--- src/rtl/sdram_line_reader.sv ---
// rtl/sdram_line_reader.sv - fetches one image line of 3-bit pixels from SDRAM into a line buffer
`timescale 1ns/1ps
module sdram_line_reader #(
  parameter int LINE_PIXELS    = 320,
  parameter int LINE_COUNT     = 240,
  parameter int CAS_LATENCY    = 3,
  parameter int T_RCD          = 3,
  parameter int T_RP           = 3,
  parameter int T_RFC          = 9,
  parameter int REFRESH_CYCLES = 1040
) (
  input  logic        clk,
  input  logic        reset,
  input  logic        line_req,
  input  logic [7:0]  line_y,
  output logic        busy,
  output logic        done,
  output logic        cs_n,
  output logic        ras_n,
  output logic        cas_n,
  output logic        we_n,
  output logic [11:0] addr,
  output logic [1:0]  ba,
  output logic        cke,
  output logic        dq_oe,
  input  logic [15:0] dq_in,
  output logic        lb_we,
  output logic [8:0]  lb_addr,
  output logic [2:0]  lb_data
);

  localparam logic [3:0] CMD_NOP  = 4'b0111;
  localparam logic [3:0] CMD_ACT  = 4'b0011;
  localparam logic [3:0] CMD_READ = 4'b0101;
  localparam logic [3:0] CMD_PRE  = 4'b0010;
  localparam logic [3:0] CMD_REF  = 4'b0001;
  localparam int RCW = $clog2(REFRESH_CYCLES);

  typedef enum logic [3:0] {
    S_IDLE, S_REFRESH, S_RFC_WAIT, S_ACTIVATE, S_RCD_WAIT,
    S_READ, S_DRAIN, S_PRECHARGE, S_RP_WAIT, S_DONE
  } state_t;

  state_t           state, state_d;
  logic [16:0]      p, p_d, start_p;
  logic [9:0]       rd_idx, rd_idx_d;
  logic [7:0]       wait_cnt, wait_cnt_d;
  logic [3:0]       cmd, cmd_d;
  logic [11:0]      addr_d;
  logic             issue, ref_clear, done_d;
  logic [RCW-1:0]   ref_cnt;
  logic             ref_pending, ref_wrap;
  logic [CAS_LATENCY:0] vld_pipe;
  logic [8:0]       idx_pipe [CAS_LATENCY:0];
  logic             unused_dq;

  assign {cs_n, ras_n, cas_n, we_n} = cmd;
  assign ba        = 2'b00;
  assign cke       = 1'b1;
  assign dq_oe     = 1'b0;
  assign busy      = (state != S_IDLE) || ref_pending;
  assign start_p   = 17'(line_y) * 17'(LINE_PIXELS);
  assign ref_wrap  = (ref_cnt == RCW'(REFRESH_CYCLES - 1));
  assign unused_dq = ^dq_in[15:3];

  always_comb begin
    state_d    = state;
    p_d        = p;
    rd_idx_d   = rd_idx;
    wait_cnt_d = wait_cnt;
    cmd_d      = CMD_NOP;
    addr_d     = 12'd0;
    issue      = 1'b0;
    ref_clear  = 1'b0;
    done_d     = 1'b0;
    case (state)
      S_IDLE: begin
        // pending refresh holds busy high, so a simultaneous request is dropped
        if (ref_pending) begin
          state_d = S_REFRESH;
        end else if (line_req) begin
          if ({1'b0, line_y} < 9'(LINE_COUNT)) begin
            p_d      = start_p;
            rd_idx_d = 10'd0;
            state_d  = S_ACTIVATE;
          end else begin
            state_d = S_DONE;
          end
        end
      end
      S_REFRESH: begin
        cmd_d      = CMD_REF;
        ref_clear  = 1'b1;
        wait_cnt_d = 8'(T_RFC - 1);
        state_d    = S_RFC_WAIT;
      end
      S_RFC_WAIT: begin
        if (wait_cnt <= 8'd1) state_d = S_IDLE;
        else wait_cnt_d = wait_cnt - 8'd1;
      end
      S_ACTIVATE: begin
        cmd_d      = CMD_ACT;
        addr_d     = {3'b000, p[16:8]};
        wait_cnt_d = 8'(T_RCD - 1);
        state_d    = S_RCD_WAIT;
      end
      S_RCD_WAIT: begin
        if (wait_cnt <= 8'd1) state_d = S_READ;
        else wait_cnt_d = wait_cnt - 8'd1;
      end
      S_READ: begin
        cmd_d    = CMD_READ;
        addr_d   = {4'b0000, p[7:0]};
        issue    = 1'b1;
        p_d      = p + 17'd1;
        rd_idx_d = rd_idx + 10'd1;
        if (p[7:0] == 8'hff || rd_idx == 10'(LINE_PIXELS - 1)) state_d = S_DRAIN;
      end
      S_DRAIN: begin
        if (vld_pipe == '0) state_d = S_PRECHARGE;
      end
      S_PRECHARGE: begin
        cmd_d      = CMD_PRE;
        addr_d     = 12'h400;
        wait_cnt_d = 8'(T_RP - 1);
        state_d    = S_RP_WAIT;
      end
      S_RP_WAIT: begin
        if (wait_cnt <= 8'd1) state_d = (rd_idx == 10'(LINE_PIXELS)) ? S_DONE : S_ACTIVATE;
        else wait_cnt_d = wait_cnt - 8'd1;
      end
      S_DONE: begin
        done_d  = 1'b1;
        state_d = S_IDLE;
      end
      default: state_d = S_IDLE;
    endcase
  end

  always_ff @(posedge clk or posedge reset) begin
    if (reset) begin
      state    <= S_IDLE;
      p        <= 17'd0;
      rd_idx   <= 10'd0;
      wait_cnt <= 8'd0;
      cmd      <= CMD_NOP;
      addr     <= 12'd0;
      done     <= 1'b0;
    end else begin
      state    <= state_d;
      p        <= p_d;
      rd_idx   <= rd_idx_d;
      wait_cnt <= wait_cnt_d;
      cmd      <= cmd_d;
      addr     <= addr_d;
      done     <= done_d;
    end
  end

  always_ff @(posedge clk or posedge reset) begin
    if (reset) begin
      ref_cnt     <= '0;
      ref_pending <= 1'b0;
    end else begin
      ref_cnt <= ref_wrap ? '0 : ref_cnt + 1'b1;
      if (ref_wrap) ref_pending <= 1'b1;
      else if (ref_clear) ref_pending <= 1'b0;
    end
  end

  // each READ travels CAS_LATENCY+1 stages so capture lines up with its data on dq_in
  always_ff @(posedge clk or posedge reset) begin
    if (reset) begin
      vld_pipe <= '0;
      for (int i = 0; i <= CAS_LATENCY; i++) idx_pipe[i] <= 9'd0;
      lb_we   <= 1'b0;
      lb_addr <= 9'd0;
      lb_data <= 3'd0;
    end else begin
      vld_pipe    <= {vld_pipe[CAS_LATENCY-1:0], issue};
      idx_pipe[0] <= rd_idx[8:0];
      for (int i = 1; i <= CAS_LATENCY; i++) idx_pipe[i] <= idx_pipe[i-1];
      lb_we <= vld_pipe[CAS_LATENCY];
      if (vld_pipe[CAS_LATENCY]) begin
        lb_addr <= idx_pipe[CAS_LATENCY];
        lb_data <= dq_in[2:0];
      end
    end
  end

endmodule

--- config.mk ---
export PLATFORM = ihp-sg13g2
export DESIGN_NAME = sdram_line_reader
export DESIGN_NICKNAME = d
export VERILOG_FILES = /design/src/rtl/sdram_line_reader.sv
export SDC_FILE = /design/constraint.sdc
export NUM_CORES = 1
export LEC_CHECK = 0
export BUFFER_PORTS_ARGS = -buffer_cell sg13g2_buf_4
export CORE_MARGIN = 20
export CORE_UTILIZATION = 45
export CTS_CLUSTER_DIAMETER = 100
export DETAILED_ROUTE_END_ITERATION = 7
export PLACE_DENSITY_LB_ADDON = 0.3
export RECOVER_POWER = 50
export SLEW_MARGIN = 40
export SYNTH_ARGS = -nofsm -noshare
export SYNTH_HDL_FRONTEND = slang
export SYNTH_SLANG_ARGS = --single-unit
--- constraint.sdc ---
create_clock -name clk -period 4.7 [get_ports clk]
set_input_delay 0.94 -clock clk [delete_from_list [all_inputs] [get_ports clk]]
set_output_delay 0.94 -clock clk [all_outputs]
set_load 0.1 [all_outputs]
# Word level (Yosys, flattened, before mapping)
# Cells that the tools add are included.
# W data, S select, Z words.
# word_totals
inputBits	27
wordCells	88
latch_bits	0
rom_bits	0
reg_bits	121
out_inout_bits	35
n_memories	0
ramBits	0
# op_classes
n_eq_ne	23
n_reduce_logical	13
magnitude_cmp	2
mux	28
shifts	0
div	0
n_addsub	4
n_mul	1
bitwise_logic	0
# op_table
operator	count
$mux W17	3
$mux W4	9
$pmux W4 S9	1
$pmux W17 S2	1
$pmux W11 S3	1
$mux W10	3
$pmux W8 S3	1
$eq A10 B9 Y1 const B	2
$pmux W10 S2	1
$ne A2 B2 Y1 const B	9
$add A17 B1 Y17 const B	1
$eq A4 B3 Y1 const B	4
$pmux W3 S4	1
$add A11 B1 Y11 const B	1
$eq A11 B11 Y1 const B	1
$mul A8 B3 Y11 const B	1
$mux W11	1
$add A10 B1 Y10 const B	1
$eq A4 B2 Y1 const B	2
$eq A4 B4 Y1 const B	2
$eq A8 B8 Y1 const B	1
$le A8 B1 Y1 const B	1
$logic_not A4 Y1	2
$lt A8 B8 Y1 const B	1
14 further kinds	20

# Logic depth before layout (Yosys ltp)
# Gate-level depths: netlist (run 1).
# depth
ltp_word	5
ltp_mapped	9
mapped_depth_nobuf	6

# Least setup slack after synthesis (run 1)
# No wires, ideal clock.
# synth_path
path_type	in2reg
startpoint	in line_y[4]
endpoint	reg p[12]
setup_time_ps	138
arrival_time_ps	1654
path_slack_ps	2908
t_required_ps	4562
cell_stages	6
path_buffers	1
path_cell_list	buf_1 > or3_1 > a22oi_1 > o21ai_1 > xnor2_1 > a221oi_1
# synth_between
elab_chain_cells	5
elab_cells_between_ends	8
cone_classes	1 x mul; 1 x order compare; 1 x eq/ne; 4 x mux; 1 x reduce/logical
# synth_lines
element	line	source
from (decl)	15	input logic [7:0] line_y,
$mul A8 B3 Y11	62	assign start_p = 17'(line_y) * 17'(LINE_PIXELS);
$mux W17	82	if ({1'b0, line_y} < 9'(LINE_COUNT)) begin
$mux W17	81	end else if (line_req) begin
$mux W17	79	if (ref_pending) begin
$pmux W17 S2	76	case (state)
to (signal assigned)	151	p <= p_d;
to (decl)	45	logic [16:0] p, p_d, start_p;
# Several ways; a longest one is shown, not always the timed one. The select of a mux whose other input is x is not followed.
# A chain may end at the register's enable or synchronous reset.

# Final worst setup path (run 1)
# layout_path
startpoint	reg state[0]
endpoint	out busy
# layout_between
elab_chain_cells	2
# layout_lines
element	line	source
from (decl)	44	state_t state, state_d;
from (signal assigned)	150	state <= state_d;
$reduce_bool A4 Y1	61	assign busy = (state != S_IDLE) || ref_pending;
$logic_or A1 B1 Y1	61	
to (decl)	16	output logic busy,
# Every way passes these cells.

==> results of run 1 <==
worst max-delay path, cell delays in order (launching register included):
cell,delay [ns]
dfrbpq_1,0.24
nor3_2,0.17
and2_1,0.17
inv_1,0.09
buf_4,0.15
sequential cells by signal (all words and copies together) (netlist names), 8 cells and up:
register,cells
idx_pipe,36
p,17
ref_cnt,11
addr,10
rd_idx,10
lb_addr,9
wait_cnt,8
metrics by stage:
stage          utilization, %  power, W
2_1_floorplan               -   0.00242
3_3_place_gp             49.7   0.00258
3_5_place_dp             49.7   0.00259
4_1_cts                  57.3   0.00401
5_1_grt                  57.3   0.00414
6_report                 57.3   0.00398
routing by layer:
| metal | global-route usage, % | up-vias | wire length [µm] |
|---|---|---|---|
| Metal3 | 8.68 | 104 | 6270 |
| Metal4 | 0.118 | 12 | 447 |
| Metal1 | - | 2008 | - |
| Metal2 | 16.2 | 1724 | 8480 |
| Metal5 | 0 | - | 36 |
worst max path at each step:
stage / endpoint / slack [ns]
finish: busy / 2.58
global route: busy / 2.51
CTS: busy / 2.59
detailed placement: wait_cnt[7] / 2.46
global placement: wait_cnt[7] / 2.47
floorplan: addr[0] / 1.53
Yosys cell counts, types with 2 or more instances:
master | n | area share [%]
dfrbpq_1 | 118 | 60
inv_1 | 40 | 2.3
nand2_1 | 38 | 2.9
o21ai_1 | 38 | 3.6
nor2_1 | 30 | 2.3
buf_1 | 25 | 1.9
nand3_1 | 25 | 2.4
a22oi_1 | 20 | 2.3
nor3_1 | 20 | 1.9
mux2_1 | 19 | 3.6
a21oi_1 | 17 | 1.6
xnor2_1 | 12 | 1.8
and2_1 | 11 | 1.0
buf_2 | 10 | 0.95
a221oi_1 | 9 | 1.4
xor2_1 | 9 | 1.4
nand4_1 | 8 | 0.91
and3_1 | 7 | 0.93
and4_1 | 7 | 1.1
a21o_1 | 6 | 0.80
nand2b_1 | 6 | 0.57
nor2b_1 | 6 | 0.57
or2_1 | 5 | 0.47
nor4_1 | 4 | 0.46
buf_8 | 3 | 0.74
buf_4 | 2 | 0.30
nor4_2 | 2 | 0.46
report_power, final:
group / switching, W / internal (W)
clock network: 0.000384 / 0.00101
registers: 0.0000948 / 0.00165
logic: 0.000565 / 0.000277
total: 0.00104 / 0.00294
cell type report:
type                    count  area, µm²  area share [%]
clock buffers              49       1500            12.9
tie cells                   7       50.8           0.436
flip-flops and latches    118       5780            49.6
repair buffers             79        864            7.42
inverters                  41        229            1.96
clock inverters            10       54.4           0.467
multi-input cells         305       3160            27.2
placed cells by master (no fill, tap or decap), types with 2 or more instances in the layout:
master,count
a21o_1,6
a21oi_1,17
a221oi_1,9
a22oi_1,20
and2_1,11
and3_1,7
and4_1,7
buf_1,39
buf_16,16
buf_4,36
buf_8,33
dfrbpq_1,118
dlygate4sd2_1,4
inv_1,50
mux2_1,19
nand2_1,39
nand2b_1,6
nand3_1,25
nand4_1,8
nor2_1,30
nor2b_1,7
nor3_1,20
nor4_1,4
nor4_2,2
o21ai_1,38
or2_1,5
tielo,6
xnor2_1,12
xor2_1,9
kinds of logic (layout without fill, tap and decap cells):
kind of cell    Yosys count  count (layout)  synth area share [%]
flops                   118             118                  60.4
compound gates           90              90                  9.65
buf+inv                  81             179                  6.28
simple gates            175             175                  16.7
mux                      19              19                  3.60
xor+xnor                 21              21                  3.19
other cells               2               7                 0.152
==> impl_metrics.tcl, run 1 <==
set metrics [dict create \
    finalMaxSlewViolations 0 \
    antenna_cells 0 \
    regToRegEndpoint "rd_idx[7]" \
    die_x_um 186 \
    dp_cells 550 \
    fill_cells 1011 \
    grt_pass1_wl_mm 24.1 \
    ys_warn_count 1 \
    outcome "complete, but fails checks" \
    maxCapViolCount 0 \
    drive_above_1_share_pct 14.8 \
    antenna_found_initial 0 \
    worstPathArrival_ns 1.18 \
    layout.cells.non_filler 609 \
    grt_pass1_vias 3787 \
    cts_inserted_buffers 49 \
    via_per_inst 6.32 \
    rr_worst_depth 9 \
    reg2reg_slack_ns 2.97 \
    clock_path_buffers 3 \
    synth_ff_type "dfrbpq_1" \
    critPathLaunchType "flop" \
    hpwl_mm 10.7 \
    finish.instance_area_um2 11600 \
    drcViolationCount 0 \
    initial_core_util_pct 47.0 \
    syn_area_per_cell_um2 18.9 \
    nets 628 \
    synthCells 506 \
    grt_max_degree 17 \
    cts_tree "built" \
    route.vias.total 3848 \
    fin_hold_ws_ns 0.186 \
    gr-total-overflow 0 \
    skew_ns 0.00749 \
    grt_usage_pct 6.03 \
    slew_headroom_pct 86.8 \
    worstHoldStart "idx_pipe[2]" \
    synth_area_um2 9570 \
    worstSetupPathType "reg2out" \
    gp_congestion 0.487 \
    taps 0 \
    postPlaceCellArea_um2 10100 \
    cts_resized 0 \
    power.leakage_nw 638 \
    fin_setup_tns_ns 0 \
    setup_viol 0 \
    dieArea_um2 34500 \
    antenna_left 0 \
    portBuffers 41 \
    cp-end-kind "primary output" \
    htreeDepth 5 \
    crit_path_max_fanout 8 \
    root_buffer "buf_8" \
    core-area_um2 20300 \
    min_path_cells 0 \
    worstPathRequired_ns 3.76 \
    io_pins 62 \
    worst_slew_pin_slew_ns 0.332 \
    vdd_drop_max_mv 3.47 \
    postCtsSetupBuffers 0 \
    wl_per_cell_um 25.0 \
    routed_wirelength_mm 15.2 \
    min_path_type "reg2reg" \
    startpoint "state[0]" \
    dr.pass1.iters 4 \
    post-place-ws_ns 2.46 \
    postCtsHoldBufs 0 \
    p_per_area_nw_per_um2 342 \
    num_rows 37 \
    area_growth_syn_to_layout_pct 21.7 \
    clk_latency_ns 0.36 \
    max_freq_mhz 471 \
    die_h_um 186 \
    synthDistinctLibCells 36 \
    rsz0062_at_grt "no" \
    layout_setup_ws_ns 2.58 \
    min_to "idx_pipe[11]" \
    min_period_ns 2.12 \
    initialDrtViolationCount 274 \
    clkTransAtPathRegs_ns 0.02 \
    clock_sinks 118 \
    finalCritPeriodShare_pct 45.2 \
    drv_fanout 1 \
    violations "max-fanout violations" \
    ys_seq_elements 118 \
    yosysSeqAreaShare_pct 60.4 \
    hold_violations 0 \
    rr_startpoint "state[0]" \
]
Note: power is estimated with default switching activity, not from simulation.
==> run 2: changes to the inputs <==
- clock period: 4.7 -> 1.98 ns (I/O delays scaled with it)
==> run 2 against run 1 <==
- the run still ends with max-fanout violations unresolved
- cell area up 0.19%
- sequential power up 140%
- core utilization is 0.11 points higher
- count of clock-buffer cells in the layout stayed put
- via count down 0.31%
- critical path depth up 1
- register-to-register slack lost 2.5 ns
- non-clock buffer count is 1 higher
- hold slack improved by 0.0015 ns
- wire length fell by 1.2%
- sequential share of layout area down 0.093 points
- combinational power up 140%
==> impl_metrics.tcl, run 2 (synthesized netlist as in run 1, its figures left out) <==
set metrics [dict create \
    slowest_delay_ns 0.23 \
    seqPwrFrac_pct 43.7 \
    fin_setup_tns_ns 0 \
    finish.utilization_pct 57.4 \
    min_path_type "reg2reg" \
    top_regs "idx_pipe x36, p x17, ref_cnt x11" \
    skew_ns 0.00479 \
    clk_latency_ns 0.36 \
    wl_per_cell_um 24.7 \
    antenna_left 0 \
    worstPathArrival_ns 1.30 \
    critPathSlowestCell "dfrbpq_1" \
    grt_usage_pct 6.01 \
    hold_violations 0 \
    clock_sinks 118 \
    taps 0 \
    worstSetupPathType "reg2out" \
    final_cell_mix "dfrbpq_1 (118), inv_1 (50), buf_4 (40)" \
    worstPathRequired_ns 1.58 \
    power.leakage_nw 635 \
    clock_path_buffers 3 \
    fin_hold_ws_ns 0.187 \
    grt_max_degree 17 \
    p_sw_w 0.00248 \
    mostFrequentLayoutCell "dfrbpq_1" \
    io_pins 62 \
    drive_above_1_share_pct 15.7 \
    layout_setup_ws_ns 0.288 \
    clkTransAtPathRegs_ns 0.02 \
    p_comb_share_pct 21.1 \
    fill_cells 1024 \
    setup_viol 0 \
    cp-end-kind "primary output" \
    p_per_area_nw_per_um2 811 \
    postCtsHoldBufs 0 \
    root_buffer "buf_8" \
    switching_share_pct 26.2 \
    worst_slew_pin_slew_ns 0.353 \
    core-area_um2 20300 \
    regMostFlops "idx_pipe" \
    crit_chain "buf_1, nor3_2, and2_1, inv_1, buf_4" \
    area_growth_syn_to_layout_pct 22.0 \
    p_clk_share_pct 35.1 \
    min_period_ns 1.69 \
    antenna_cells 0 \
    rsz0062_at_grt "no" \
    finalMaxSlewViolations 0 \
    p_int_w 0.00698 \
    finish.instance_area_um2 11700 \
    drcViolationCount 0 \
    nets 629 \
    routed_wirelength_mm 15.1 \
    via_per_inst 6.29 \
    die_x_um 186 \
    dieArea_um2 34500 \
    cts_resized 0 \
    hpwl_mm 10.5 \
    maxCapViolCount 0 \
    initial_core_util_pct 47.0 \
    dr.pass1.iters 4 \
    critPathLaunchType "flop" \
    initialDrtViolationCount 201 \
    grt_pass1_vias 3867 \
    postCtsSetupBuffers 0 \
    violations "max-fanout violations" \
    cts_inserted_buffers 49 \
    finalCritPeriodShare_pct 85.4 \
    largest_reg_flops 36 \
    grt_pass1_wl_mm 24.2 \
    drv_fanout 1 \
    postPlaceCellArea_um2 10100 \
    slew_headroom_pct 85.9 \
    gr-total-overflow 0 \
    outcome "complete, but fails checks" \
    crit_path_max_fanout 8 \
    route.vias.total 3836 \
    num_rows 37 \
    cts_tree "built" \
    vdd_drop_max_mv 9.16 \
    die_h_um 186 \
    htreeDepth 5 \
    post-place-ws_ns 0.265 \
    gp_congestion 0.489 \
    portBuffers 41 \
    max_freq_mhz 591 \
    antenna_found_initial 0 \
]
[run 2: final cells by class]
class                   count  area [µm²]  share of cell area [%]
tie cells                   7        50.8                   0.435
clock inverters            10        54.4                   0.466
flip-flops and latches    118        5780                    49.5
repair buffers             80         878                    7.53
inverters                  41         229                    1.96
clock buffers              49        1500                    12.9
multi-input cells         305        3170                    27.2
[run 2: final timing paths]
check | slack, ns | start | cells past startpoint | to
worst max-delay path | 0.29 | state[2] | 5 | busy
worst min-delay path | 0.19 | idx_pipe[1] | 0 | idx_pipe[10]
worst max register to register | 0.48 | state[1] | 9 | p[1]
worst min register to register | 0.19 | idx_pipe[1] | 0 | idx_pipe[10]
max in group asynchronous | 0.79 | reset | 5 | p[1]
min in group asynchronous | 0.52 | reset | 2 | lb_data[2]
[run 2: per-layer routing]
layer   global-route usage (%)  wire length, µm
Metal5                       0                0
Metal2                    15.9             8190
Metal3                    8.89             6360
Metal4                  0.0788              510
[run 2: worst max-delay path: cells and delay by family, from the launching register on]
kind	cells	cell delay, ns
AND/OR/NAND/NOR	2	0.31
flip-flops	1	0.23
buffers and inverters	3	0.39
[run 2: power by group through the flow]
stage,Sequential (W),Clock (W),Combinational [W]
5_1_grt,0.00419,0.00350,0.00216
2_1_floorplan,0.00456,0,0.00117
4_1_cts,0.00415,0.00336,0.00201
3_3_place_gp,0.00415,0,0.00197
6_report,0.00414,0.00333,0.00200
3_5_place_dp,0.00416,0,0.00200
[run 2: stage by stage]
step,std cells,total power [W]
floorplan,511,0.00573
global placement,551,0.00612
detailed placement,551,0.00616
CTS,610,0.00952
global route,610,0.00984
finish,610,0.00947
